### src/rtl/calc_engine_pkg.sv
// Shared definitions for the matrix calculation engine: default sizes, op codes,
// FSM state encoding and a dimension range helper.
package calc_engine_pkg;

  localparam int MAX_DIM = 5;
  localparam int ELEM_W  = 8;
  localparam int RES_W   = 20;
  localparam int ADDR_W  = 5;
  localparam int DIM_W   = 3;
  localparam int OP_W    = 4;

  typedef enum logic [OP_W-1:0] {
    OP_TRANSPOSE = 4'd0,
    OP_ADD       = 4'd1,
    OP_SCALE     = 4'd2,
    OP_MATMUL    = 4'd3
  } op_e;

  typedef enum logic [2:0] {
    ST_IDLE,
    ST_ISSUE,
    ST_ACC,
    ST_WRITE,
    ST_DONE,
    ST_ERR
  } state_e;

  function automatic logic dim_ok(input logic [DIM_W-1:0] d, input int max_dim);
    return (d != '0) && (int'(d) <= max_dim);
  endfunction

endpackage

### src/rtl/calc_legal_check.sv
// Combinational operand legality: dimension ranges and shape compatibility per op.
module calc_legal_check
  import calc_engine_pkg::*;
#(
  parameter int MAX_D = calc_engine_pkg::MAX_DIM
) (
  input  logic [OP_W-1:0]  op_type,
  input  logic [DIM_W-1:0] a_m,
  input  logic [DIM_W-1:0] a_n,
  input  logic [DIM_W-1:0] b_m,
  input  logic [DIM_W-1:0] b_n,
  output logic             legal
);

  logic a_ok;
  logic b_ok;

  assign a_ok = dim_ok(a_m, MAX_D) && dim_ok(a_n, MAX_D);
  assign b_ok = dim_ok(b_m, MAX_D) && dim_ok(b_n, MAX_D);

  // Transpose and scalar multiply never look at B, so its dims are don't-care.
  always_comb begin
    legal = 1'b0;
    case (op_type)
      OP_TRANSPOSE, OP_SCALE: legal = a_ok;
      OP_ADD:                 legal = a_ok && b_ok && (a_m == b_m) && (a_n == b_n);
      OP_MATMUL:              legal = a_ok && b_ok && (a_n == b_m);
      default:                legal = 1'b0;
    endcase
  end

endmodule

### src/rtl/calc_engine.sv
// Sequential matrix engine: transpose, add, scalar multiply and matrix multiply
// over row-major operand memories with a 1-cycle read latency.
module calc_engine
  import calc_engine_pkg::*;
#(
  parameter int MAX_DIM = calc_engine_pkg::MAX_DIM,
  parameter int ELEM_W  = calc_engine_pkg::ELEM_W,
  parameter int RES_W   = calc_engine_pkg::RES_W,
  parameter int ADDR_W  = calc_engine_pkg::ADDR_W
) (
  input  logic                     clk,
  input  logic                     rst_n,
  input  logic                     start,
  input  logic [OP_W-1:0]          op_type,
  input  logic [DIM_W-1:0]         a_m,
  input  logic [DIM_W-1:0]         a_n,
  input  logic [DIM_W-1:0]         b_m,
  input  logic [DIM_W-1:0]         b_n,
  input  logic signed [ELEM_W-1:0] scalar,
  output logic                     operand_legal,
  output logic [ADDR_W-1:0]        a_rd_addr,
  output logic [ADDR_W-1:0]        b_rd_addr,
  input  logic signed [ELEM_W-1:0] a_rd_data,
  input  logic signed [ELEM_W-1:0] b_rd_data,
  output logic                     res_wr_en,
  output logic [ADDR_W-1:0]        res_wr_addr,
  output logic signed [RES_W-1:0]  res_wr_data,
  output logic [DIM_W-1:0]         res_m,
  output logic [DIM_W-1:0]         res_n,
  output logic                     busy,
  output logic                     compute_done,
  output logic                     op_error
);

  state_e                    state;
  op_e                       op_q;
  logic [DIM_W-1:0]          a_n_q;
  logic [DIM_W-1:0]          b_n_q;
  logic signed [ELEM_W-1:0]  scalar_q;
  logic [DIM_W-1:0]          i;
  logic [DIM_W-1:0]          j;
  logic [DIM_W-1:0]          k;
  logic signed [RES_W-1:0]   acc;

  logic signed [RES_W-1:0]   a_ext;
  logic signed [RES_W-1:0]   b_ext;
  logic signed [RES_W-1:0]   s_ext;
  logic signed [RES_W-1:0]   term;
  logic signed [RES_W-1:0]   acc_next;
  logic                      j_wrap;
  logic                      last_elem;
  logic [DIM_W-1:0]          i_next;
  logic [DIM_W-1:0]          j_next;

  calc_legal_check #(.MAX_D(MAX_DIM)) u_legal (
    .op_type (op_type),
    .a_m     (a_m),
    .a_n     (a_n),
    .b_m     (b_m),
    .b_n     (b_n),
    .legal   (operand_legal)
  );

  function automatic logic [ADDR_W-1:0] lin(input logic [DIM_W-1:0] r,
                                            input logic [DIM_W-1:0] cols,
                                            input logic [DIM_W-1:0] c);
    return ADDR_W'(r) * ADDR_W'(cols) + ADDR_W'(c);
  endfunction

  function automatic logic [ADDR_W-1:0] a_addr(input op_e op, input logic [DIM_W-1:0] ri,
                                               input logic [DIM_W-1:0] rj, input logic [DIM_W-1:0] rk);
    case (op)
      OP_TRANSPOSE: return lin(rj, a_n_q, ri);
      OP_MATMUL:    return lin(ri, a_n_q, rk);
      default:      return lin(ri, a_n_q, rj);
    endcase
  endfunction

  function automatic logic [ADDR_W-1:0] b_addr(input op_e op, input logic [DIM_W-1:0] ri,
                                               input logic [DIM_W-1:0] rj, input logic [DIM_W-1:0] rk);
    case (op)
      OP_ADD:    return lin(ri, b_n_q, rj);
      OP_MATMUL: return lin(rk, b_n_q, rj);
      default:   return '0;
    endcase
  endfunction

  assign a_ext = {{(RES_W-ELEM_W){a_rd_data[ELEM_W-1]}}, a_rd_data};
  assign b_ext = {{(RES_W-ELEM_W){b_rd_data[ELEM_W-1]}}, b_rd_data};
  assign s_ext = {{(RES_W-ELEM_W){scalar_q[ELEM_W-1]}}, scalar_q};

  always_comb begin
    term = '0;
    case (op_q)
      OP_TRANSPOSE: term = a_ext;
      OP_ADD:       term = a_ext + b_ext;
      OP_SCALE:     term = s_ext * a_ext;
      OP_MATMUL:    term = a_ext * b_ext;
      default:      term = '0;
    endcase
  end

  assign acc_next  = acc + term;
  assign j_wrap    = (j == res_n - 3'd1);
  assign last_elem = j_wrap && (i == res_m - 3'd1);
  assign i_next    = j_wrap ? i + 3'd1 : i;
  assign j_next    = j_wrap ? '0 : j + 3'd1;
  assign busy      = (state != ST_IDLE);

  // The first element of every op reads address 0, so leaving IDLE needs no address update.
  always_ff @(posedge clk or negedge rst_n) begin
    if (!rst_n) begin
      state        <= ST_IDLE;
      op_q         <= OP_TRANSPOSE;
      a_n_q        <= '0;
      b_n_q        <= '0;
      scalar_q     <= '0;
      i            <= '0;
      j            <= '0;
      k            <= '0;
      acc          <= '0;
      a_rd_addr    <= '0;
      b_rd_addr    <= '0;
      res_wr_en    <= 1'b0;
      res_wr_addr  <= '0;
      res_wr_data  <= '0;
      res_m        <= '0;
      res_n        <= '0;
      compute_done <= 1'b0;
      op_error     <= 1'b0;
    end else begin
      res_wr_en    <= 1'b0;
      compute_done <= 1'b0;
      op_error     <= 1'b0;
      case (state)
        ST_IDLE: begin
          if (start && operand_legal) begin
            op_q     <= op_e'(op_type);
            a_n_q    <= a_n;
            b_n_q    <= b_n;
            scalar_q <= scalar;
            i        <= '0;
            j        <= '0;
            k        <= '0;
            acc      <= '0;
            case (op_type)
              OP_TRANSPOSE: begin res_m <= a_n; res_n <= a_m; end
              OP_MATMUL:    begin res_m <= a_m; res_n <= b_n; end
              default:      begin res_m <= a_m; res_n <= a_n; end
            endcase
            state <= ST_ISSUE;
          end else if (start) begin
            op_error <= 1'b1;
            state    <= ST_ERR;
          end
        end
        ST_ISSUE: begin
          a_rd_addr <= '0;
          b_rd_addr <= '0;
          state     <= ST_ACC;
        end
        ST_ACC: begin
          acc <= acc_next;
          if (op_q == OP_MATMUL && k != a_n_q - 3'd1) begin
            k         <= k + 3'd1;
            a_rd_addr <= a_addr(op_q, i, j, k + 3'd1);
            b_rd_addr <= b_addr(op_q, i, j, k + 3'd1);
            state     <= ST_ISSUE;
          end else begin
            res_wr_en   <= 1'b1;
            res_wr_addr <= lin(i, res_n, j);
            res_wr_data <= acc_next;
            state       <= ST_WRITE;
          end
        end
        ST_WRITE: begin
          acc <= '0;
          k   <= '0;
          if (last_elem) begin
            compute_done <= 1'b1;
            state        <= ST_DONE;
          end else begin
            i         <= i_next;
            j         <= j_next;
            a_rd_addr <= a_addr(op_q, i_next, j_next, 3'd0);
            b_rd_addr <= b_addr(op_q, i_next, j_next, 3'd0);
            state     <= ST_ISSUE;
          end
        end
        ST_DONE: state <= ST_IDLE;
        ST_ERR:  state <= ST_IDLE;
        default: state <= ST_IDLE;
      endcase
    end
  end

endmodule

### config.mk
export PLATFORM = ihp-sg13g2
export DESIGN_NAME = calc_engine
export DESIGN_NICKNAME = d
export VERILOG_FILES = /design/src/rtl/calc_engine_pkg.sv /design/src/rtl/calc_legal_check.sv /design/src/rtl/calc_engine.sv
export SDC_FILE = /design/constraint.sdc
export NUM_CORES = 1
export LEC_CHECK = 0
export ABC_AREA = 1
export BUFFER_PORTS_ARGS = -buffer_cell sg13g2_buf_2
export CORE_MARGIN = 35
export CORE_UTILIZATION = 65
export CTS_CLUSTER_SIZE = 5
export DETAILED_ROUTE_END_ITERATION = 10
export PLACE_DENSITY = 0.86
export SYNTH_ARGS = -nofsm -noshare
export SYNTH_HDL_FRONTEND = slang
export SYNTH_SLANG_ARGS = --single-unit
export TNS_END_PERCENT = 20
### constraint.sdc
create_clock -name clk -period 7.4 [get_ports clk]
set_clock_uncertainty 0.15 [all_clocks]
set_input_delay 0 -clock clk [delete_from_list [all_inputs] [get_ports clk]]
set_output_delay 0 -clock clk [all_outputs]
set_load 0.02 [all_outputs]
Word level (Yosys, flattened, before mapping)
Index checks and enable logic that the tools add are counted.

$add $sub $neg: 17. $mul: 10. $lt $le $gt $ge: 4. Equality and inequality tests: 19. Mux-type cells: 37. Bitwise gates (word level): 1. Reduce and logical (&&, ||, !) cells: 31.

Operators by type and width (number): $pmux W20 S4 (1); $pmux W20 S3 (1); $add A5 B3 Y5 (9); $mul A3 B3 Y5 (8); $pmux W5 S2 (4); $mul A8 B8 Y16 (2); $mux W3 (10); $pmux W5 S3 (2); $reduce_bool A3 Y1 (7); $add A20 B20 Y20 (1); $mux W20 (1); $mux W5 (4); $pmux W3 S2 (3); $eq A4 B2 Y1 const B (4); $eq A3 B3 Y1 (5); $logic_and A1 B1 Y1 (13); $le A3 B3 Y1 const B (4); $pmux W3 S4 (1); $add A3 B1 Y3 const B (3); $add A8 B8 Y9 (1); $pmux W3 S3 (1); $reduce_and A3 Y1 (3); $sub A3 B1 Y3 const B (3); $eq A4 B1 Y1 const B (2); 14 further kinds (26).

Register bits: 94. Input bits: 43. Output and inout bits: 46. Logic and storage cells: 137.

Depth between registers and ports, before layout
Gate-level depths: netlist of the first run.

Depth after elaboration: 10. Mapped depth: 42. Depth with buffers taken out: 40.

Cells and area by module
From an unflattened synthesis of the first run, not the netlist that was laid out.

Cells, all modules: 2158. Area, all modules: 24112.2 um^2.

By module, submodules not included: calc_engine (instances 1, cells each 2121, area each 23724.0 um^2, sequential area each 4604.9 um^2); calc_legal_check (instances 1, cells each 37, area each 388.3 um^2, sequential area each 0.0 um^2).

Least setup slack after synthesis of the first run
OpenSTA, ideal clock, no wires.

Path type: register -> register. Start point: reg scalar_q[1]. End point: reg res_wr_data[19]. Setup time: 117 ps. Arrival: 2745 ps. Data required time: 7133 ps. Setup slack: 4388 ps. Cell stages (with the launch flop): 31. Buffers on the path: 2. Period minus slack after synthesis: 3012 ps. Cell sequence: dfrbpq_1 -> buf_8 -> nand2_2 -> xnor2_1 -> nor2_1 -> nor2_1 -> xnor2_1 -> xnor2_1 -> xnor2_1 -> nand2_2 -> and2_1 -> xnor2_1 -> xnor2_1 -> xnor2_1 -> nand2_2 -> nand2_2 -> nand3_1 -> nand2_1 -> nand2_2 -> nand2_1 -> nand3_1 -> nand3_1 -> nand2_2 -> buf_8 -> xnor2_1 -> nand4_1 -> nand2_2 -> nand3_1 -> nand3_1 -> nand3_1 -> nand2_2.

Longest elaborated chain between the ends: 3.

RTL lines: from (decl) (RTL line calc_engine.sv:39) `logic signed [ELEM_W-1:0] scalar_q;`; from (signal assigned) (RTL line calc_engine.sv:141) `scalar_q <= scalar;`; $mul A8 B8 Y16 (RTL line calc_engine.sv:97) `OP_SCALE: term = s_ext * a_ext;`; $pmux W20 S4 (RTL line calc_engine.sv:94) `case (op_q)`; $add A20 B20 Y20 (RTL line calc_engine.sv:103) `assign acc_next = acc + term;`; to (signal assigned) (RTL line calc_engine.sv:172) `res_wr_data <= acc_next;`; to (decl) (RTL line calc_engine.sv:27) `output logic signed [RES_W-1:0] res_wr_data,`.

Every way passes these cells. A chain may end at the register's enable or synchronous reset.

Worst setup path in the final report of the first run
Same ends and word-level chain as after synthesis.

==> impl_metrics.csv, run 1 <==
group,metric,value,unit
synth,synth_area,0.02434,mm²
clock_tree,postCtsHoldBufs,24,
clock_tree,postCtsSetupRepairBufs,0,
outcome,violations,"fanout limit",
layout,syn_to_final_growth,4.644,%
routing,dr.pass1.iters,5,
worst_setup_path,path_max_fanout,7,
layout,final_core_utilization,0.6967,
routing,vias,13700,
synth,synth_top_area_frac,0.1892,
synth,synth-seq-area-share,0.1892,
worst_setup_path,r2r_setup_slack,3.56,ns
sta,grt_setup_unrepaired,"false",
synth,muxShareOfSynthArea,0.01491,
clock_tree,cts_sinks,94,
placed_design,hpwl,42650,µm
synth,synth_comb_area_leader,"simple AND/OR/NAND/NOR gates",
die,die_w,263.5,µm
sta,final.period_utilization,0.5193,
die,num_rows,50,
worst_setup_path,path_buf_inv,2,
placed_design,port_buffers,88,
worst_setup_path,slowest_delay,0.23,ns
sta,slew_headroom,0.8521,
synth,synth-compound-area-share,0.1238,
synth,yosysWarnings,1,
routing,drcViolationCount,0,
sta,tns,0,ns
routing,drtIter0Drc,840,
run,drv_cap,0,
min_path,whs_path_depth,6,
routing,via_per_inst,5.986,
sta,setup_violations,0,
clock_tree,path_clk_slew,0.03,ns
worst_setup_path,slowest_stage,"nand3_1",
worst_setup_path,critical-path-top-delay-family,"simple AND/OR/NAND/NOR gates",
routing,wirelength,51250,µm
die,initial_core_util,0.6658,
layout,antenna_cells,0,
sta,finalHoldViolCount,0,
synth,synth-xor-area-share,0.1932,
synth,ys.flop_type,"dfrbpq_1",
synth,synth_area_per_cell,11.17,µm²
clock_tree,cts_resized,0,
grt,grt_start_max_net_pins,17,
synth,synth_cell_type_count,37,
layout,layout_commonest_cell,"nand2_1",
die,taps,0,
die,die-area,0.06944,mm²
placed_design,place.gp.congestion,0.5425,
layout,drive_above_1_share,0.09480,
routing,drtAntennaViolNets,0,
min_path,hold_end,"res_n[2]$_DFFE_PN0P_",
die,core_area,0.03656,mm²
sta,fmax,260.3,MHz
worst_setup_path,worstSetupStartpointType,"flip-flop",
die,die_y,263.5,µm
sta,drv_slew,0,
sta,finalCriticalPeriod,3.842,ns
grt,grt_pass1_wl,82650,µm
sta,drv_fanout,1,
sta,worstMarginPinSlew,0.3710,ns
clock_tree,cts_tree,"done",
worst_setup_path,r2r_cells,34,
grt,globalRouteOverflowTotal,0,
synth,netlist_instances,2180,
synth,synth_area_leaders,"dfrbpq_1, nand2_1, xnor2_1",
grt,grt_usage,0.09705,
clock_tree,numCtsBuffers,17,
worst_setup_path,cp-end-kind,"flip-flop",
die,io_pins,89,
routing,routedWlPerCell,22.39,µm
min_path,hold_start,"op_type[3]",
clock_tree,htreeDepth,4,
worst_setup_path,arrival,3.88,ns
layout,nets,2332,
worst_setup_path,critical_path_class,"reg2reg",
clock_tree,ctsRootBufferMaster,"buf_8",
worst_setup_path,required,7.44,ns
outcome,status,"complete, but fails checks",
layout,layout_common_cells,"nand2_1, inv_1, xnor2_1",
min_path,hp-class,"in2reg",
grt,antenna_found_initial,0,
clock_tree,clk_latency,0.30,ns
worst_setup_path,crit_top_cell,"nand2_2",
synth,yosys.area_share.simple,0.3590,
worst_setup_path,r2r-start,"scalar_q[1]$_DFFE_PN0P_",
synth,ys_seq_elements,94,
worst_setup_path,r2r_end,"res_wr_data[19]$_DFFE_PN0P_",
grt,grt_pass1_vias,13190,
clock_tree,clk_path_buf_depth,2,
synth,synth_top_area_cell,"dfrbpq_1",
synth,syn_nets,2223,
[registers in the layout (all words and copies together) (netlist names), 3 cells and up]
| register | flops |
|---|---|
| i | 3 |
| res_wr_data | 20 |
| k | 3 |
| a_n_q | 3 |
| res_n | 3 |
| res_m | 3 |
| scalar_q | 8 |
| op_q | 4 |
| b_n_q | 3 |
| res_wr_addr | 5 |
| b_rd_addr | 5 |
| state | 3 |
| j | 3 |
| a_rd_addr | 5 |
| acc | 20 |
[synth_stat cells (20+ instances only)]
cell type and instances:
buf_8 26, nand2_2 73, nor2b_1 54, mux2_1 20, o21ai_1 130, inv_1 249
nor3_1 27, a22oi_1 30, a21o_1 26, xor2_1 111, nor2_1 208, xnor2_1 213
dfrbpq_1 94, nand2_1 430, nand2b_1 38, buf_1 68, a21oi_1 117, and2_1 28
nand3_1 159
[area by class of cell]
type | count | area (µm²)
flip-flops and latches | 94 | 4605
clock buffers | 17 | 749.3
clock inverters | 2 | 10.89
multi-input cells | 1716 | 16820
fillers | 1872 | 11090
inverters | 261 | 1468
repair buffers | 199 | 1822
[worst register-to-register path: cells and delay by family, from the launching register on]
| kind | cells | stage delay [ns] |
|---|---|---|
| buf+inv | 2 | 0.24 |
| flops | 1 | 0.20 |
| xor+xnor | 7 | 1.09 |
| simple gates | 25 | 2.05 |
[worst max-delay path by stage]
stage | startpoint | end | slack [ns] | cells past startpoint
final | scalar_q[1]$_DFFE_PN0P_ | res_wr_data[19]$_DFFE_PN0P_ | 3.56 | 34
after global routing | scalar_q[1]$_DFFE_PN0P_ | res_wr_data[19]$_DFFE_PN0P_ | 3.15 | 35
after CTS | scalar_q[3]$_DFFE_PN0P_ | res_wr_data[19]$_DFFE_PN0P_ | 3.65 | 31
after detailed placement | a_rd_data[2] | acc[18]$_DFFE_PN0P_ | 3.55 | 34
after global placement | a_rd_data[2] | acc[18]$_DFFE_PN0P_ | 3.77 | 34
after floorplan | scalar_q[1]$_DFFE_PN0P_ | res_wr_data[19]$_DFFE_PN0P_ | 4.39 | 30
[metal layers]
layer	part of all wire	GRT usage	wire length, µm	up-vias
Metal1	-	-	-	7121
Metal2	0.52	0.2472	26640	6027
Metal3	0.41	0.1461	21020	547
Metal4	0.069	0.005723	3547	8
Metal5	0.00086	0	44	-
[cells by family after synthesis]
kind of cell	after synthesis
AO/OA/AOI/OAI	311
XOR/XNOR	324
AND/OR/NAND/NOR	1061
flip-flops	94
buffers and inverters	370
multiplexers	20
[metrics by stage]
stage               std cells  setup WS (ns)  cell area (µm²)  hold slack (ns)
floorplan                2180          4.388            24340         -0.05299
finish                   2289          3.558            25470          0.02745
global route             2289          3.152            25470          0.06619
CTS                      2289          3.655            25470         0.009377
detailed placement       2246          3.549            24320          0.02730
global placement         2246          3.771            24320          0.02095
Power of run 1 is not shown: default switching activity piles up to over one toggle a cycle in this logic, so the estimate is an artifact.
==> inputs of run 2 (changes only) <==
--- a/config.mk
+++ b/config.mk
@@ -8,10 +8,10 @@
 export ABC_AREA = 1
 export BUFFER_PORTS_ARGS = -buffer_cell sg13g2_buf_2
 export CORE_MARGIN = 35
-export CORE_UTILIZATION = 65
+export CORE_UTILIZATION = 58
 export CTS_CLUSTER_SIZE = 5
 export DETAILED_ROUTE_END_ITERATION = 10
-export PLACE_DENSITY = 0.86
+export PLACE_DENSITY = 0.81
 export SYNTH_ARGS = -nofsm -noshare
 export SYNTH_HDL_FRONTEND = slang
 export SYNTH_SLANG_ARGS = --single-unit
==> constraint.sdc (replaced) <==
create_clock -name clk -period 3.08 [get_ports clk]
set_clock_uncertainty 0.15 [all_clocks]
set_input_delay 0 -clock clk [delete_from_list [all_inputs] [get_ports clk]]
set_output_delay 0 -clock clk [all_outputs]
set_load 0.02 [all_outputs]
==> run 2 against run 1 <==
The run ends with fanout limit, setup timing unresolved. Hold slack gained 0.0099 ns. Critical path type unchanged. Register-to-register slack worse by 4.1 ns. Global-route usage rose by 0.34 points.
==> impl_metrics.csv, run 2 (synthesized netlist as in run 1, its figures left out) <==
group,metric,value,unit
outcome,status,"complete, but fails checks",
outcome,violations,"fanout limit, setup timing",
worst_setup_path,critical-path-top-delay-family,"simple AND/OR/NAND/NOR gates",
worst_setup_path,r2r-start,"scalar_q[1]$_DFFE_PN0P_",
worst_setup_path,path_max_fanout,7,
placed_design,pre_cts_ws,-0.3376,ns
clock_tree,path_clk_slew,0.03,ns
routing,vias,15710,
layout,seqCellArea,0.004612,mm²
grt,grt_pass1_wl,93140,µm
worst_setup_path,slowest_delay,0.21,ns
layout,layout_common_cells,"buf_1, nand2_1, inv_1",
sta,worstMarginPinSlew,0.3312,ns
die,core_area,0.04097,mm²
die,num_rows,53,
clock_tree,ctsRootBufferMaster,"buf_8",
min_path,hold_end,"res_n[1]$_DFFE_PN0P_",
worst_setup_path,required,3.12,ns
placed_design,port_buffers,88,
grt,globalRouteOverflowTotal,0,
worst_setup_path,r2r_cells,35,
min_path,hp-class,"in2reg",
routing,wl_metal4,6025,µm
sta,timing.final.ws_setup,-0.5292,ns
routing,routedWlPerCell,22.10,µm
clock_tree,htreeDepth,4,
sta,fmax,277.1,MHz
worst_setup_path,slowest_stage,"dfrbpq_2",
layout,drive_above_1_share,0.1127,
sta,slew_headroom,0.8679,
worst_setup_path,r2r_setup_slack,-0.53,ns
die,die-area,0.07555,mm²
placed_design,place.gp.congestion,0.5375,
sta,finalCriticalPeriod,3.609,ns
clock_tree,clk_latency,0.32,ns
routing,wl_metal3,21250,µm
clock_tree,cts_tree,"done",
layout,antenna_cells,0,
die,io_pins,89,
sta,setup_violations,18,
routing,dr.pass1.iters,5,
layout,stdcell_area,0.02872,mm²
routing,drcViolationCount,0,
routing,wirelength,59230,µm
grt,grt_pass1_vias,14440,
routing,drtAntennaViolNets,0,
placed_design,hpwl,48280,µm
worst_setup_path,arrival,3.65,ns
sta,drv_slew,0,
routing,via_per_inst,5.863,
die,initial_core_util,0.5942,
clock_tree,cts_sinks,94,
worst_setup_path,worstSetupStartpointType,"flip-flop",
sta,grt_setup_unrepaired,"true",
sta,finalHoldViolCount,0,
layout,syn_to_final_growth,17.97,%
placed_design,placed_cell_area,0.02713,mm²
routing,drtIter0Drc,1150,
routing,wl_metal2,31870,µm
layout,nFillCells,2092,
grt,grt_start_max_net_pins,17,
min_path,hold_start,"op_type[2]",
worst_setup_path,cp-startpoint,"scalar_q[1]$_DFFE_PN0P_",
die,die_y,274.9,µm
clock_tree,clk_path_buf_depth,2,
worst_setup_path,cp-end-kind,"flip-flop",
worst_setup_path,path_buf_inv,3,
worst_setup_path,r2r_end,"acc[19]$_DFFE_PN0P_",
grt,antenna_found_initial,0,
die,die_w,274.9,µm
worst_setup_path,crit_top_cell,"nand2_2",
min_path,whs_path_depth,6,
sta,drv_fanout,1,
layout,reg_top3,"acc (20), res_wr_data (20), scalar_q (8)",
layout,layout_commonest_cell,"buf_1",
run,drv_cap,0,
sta,final.period_utilization,1.172,
grt,grt_usage,0.1004,
clock_tree,numCtsBuffers,17,
layout,nets,2723,
layout,multi_input_area,0.01691,mm²
worst_setup_path,critical_path_class,"reg2reg",
die,taps,0,
[run 2: cell types whose count changed in the layout (fill, tap and decap cells not counted), sizes merged]
cell / previous run / this run
buf: 192 / 584
dlygate4sd3: 24 / 23
[run 2: how the worst max path moves through the flow]
stage,to,slack (ns),cells past startpoint
3_3_place_gp,acc[19]$_DFFE_PN0P_,-0.17,31
6_report,acc[19]$_DFFE_PN0P_,-0.53,35
5_1_grt,acc[19]$_DFFE_PN0P_,-0.84,35
3_5_place_dp,res_wr_data[18]$_DFFE_PN0P_,-0.34,28
4_1_cts,acc[19]$_DFFE_PN0P_,-0.27,28
2_1_floorplan,res_wr_data[19]$_DFFE_PN0P_,0.07,30
[run 2: cell type report]
| cell class | instances | share of cell area |
|---|---|---|
| multi-input combinational | 1716 | 0.5889 |
| inverter | 261 | 0.05130 |
| clock buffer | 17 | 0.02609 |
| sequential | 94 | 0.1606 |
| timing repair buffer | 590 | 0.1727 |
| clock inverter | 2 | 0.0003791 |
[run 2: routing by layer]
layer / vias to the layer above / share of wire / global-route usage
Metal1: 7907 / - / -
Metal2: 6899 / 0.54 / 0.2753
Metal3: 895 / 0.36 / 0.1303
Metal4: 11 / 0.10 / 0.01255
Metal5: - / 0.0015 / 0
[run 2: worst register-to-register path, delay by kind of cell, from the launching register on]
kind                   cells  stage delay, ns
XOR/XNOR                   5            0.85
buffers and inverters      3            0.32
flip-flops                 1            0.21
AND/OR/NAND/NOR           27            1.96
[run 2: what timing repair did]
item / 4_1_cts / 5_1_grt
pin swaps: 30 / 43
setup buffers: 27 / 15
hold buffers: 23 / 0
hold endpoints to repair: 32 / 0
endpoints found under the setup margin: 16 / 22
gates resized for setup: 15 / 26
[run 2: through the flow]
step / utilization / hold WS, ns / instances / TNS (ns)
2_1_floorplan: - / -0.05299 / 2180 / 0
3_3_place_gp: 0.6624 / 0.01818 / 2597 / -1.137
3_5_place_dp: 0.6624 / 0.02265 / 2597 / -3.615
4_1_cts: 0.6966 / 0.02011 / 2666 / -2.949
5_1_grt: 0.7010 / 0.03251 / 2680 / -12.23
6_report: 0.7010 / 0.03739 / 2680 / -6.752
Power of run 2 is left out for the same reason.
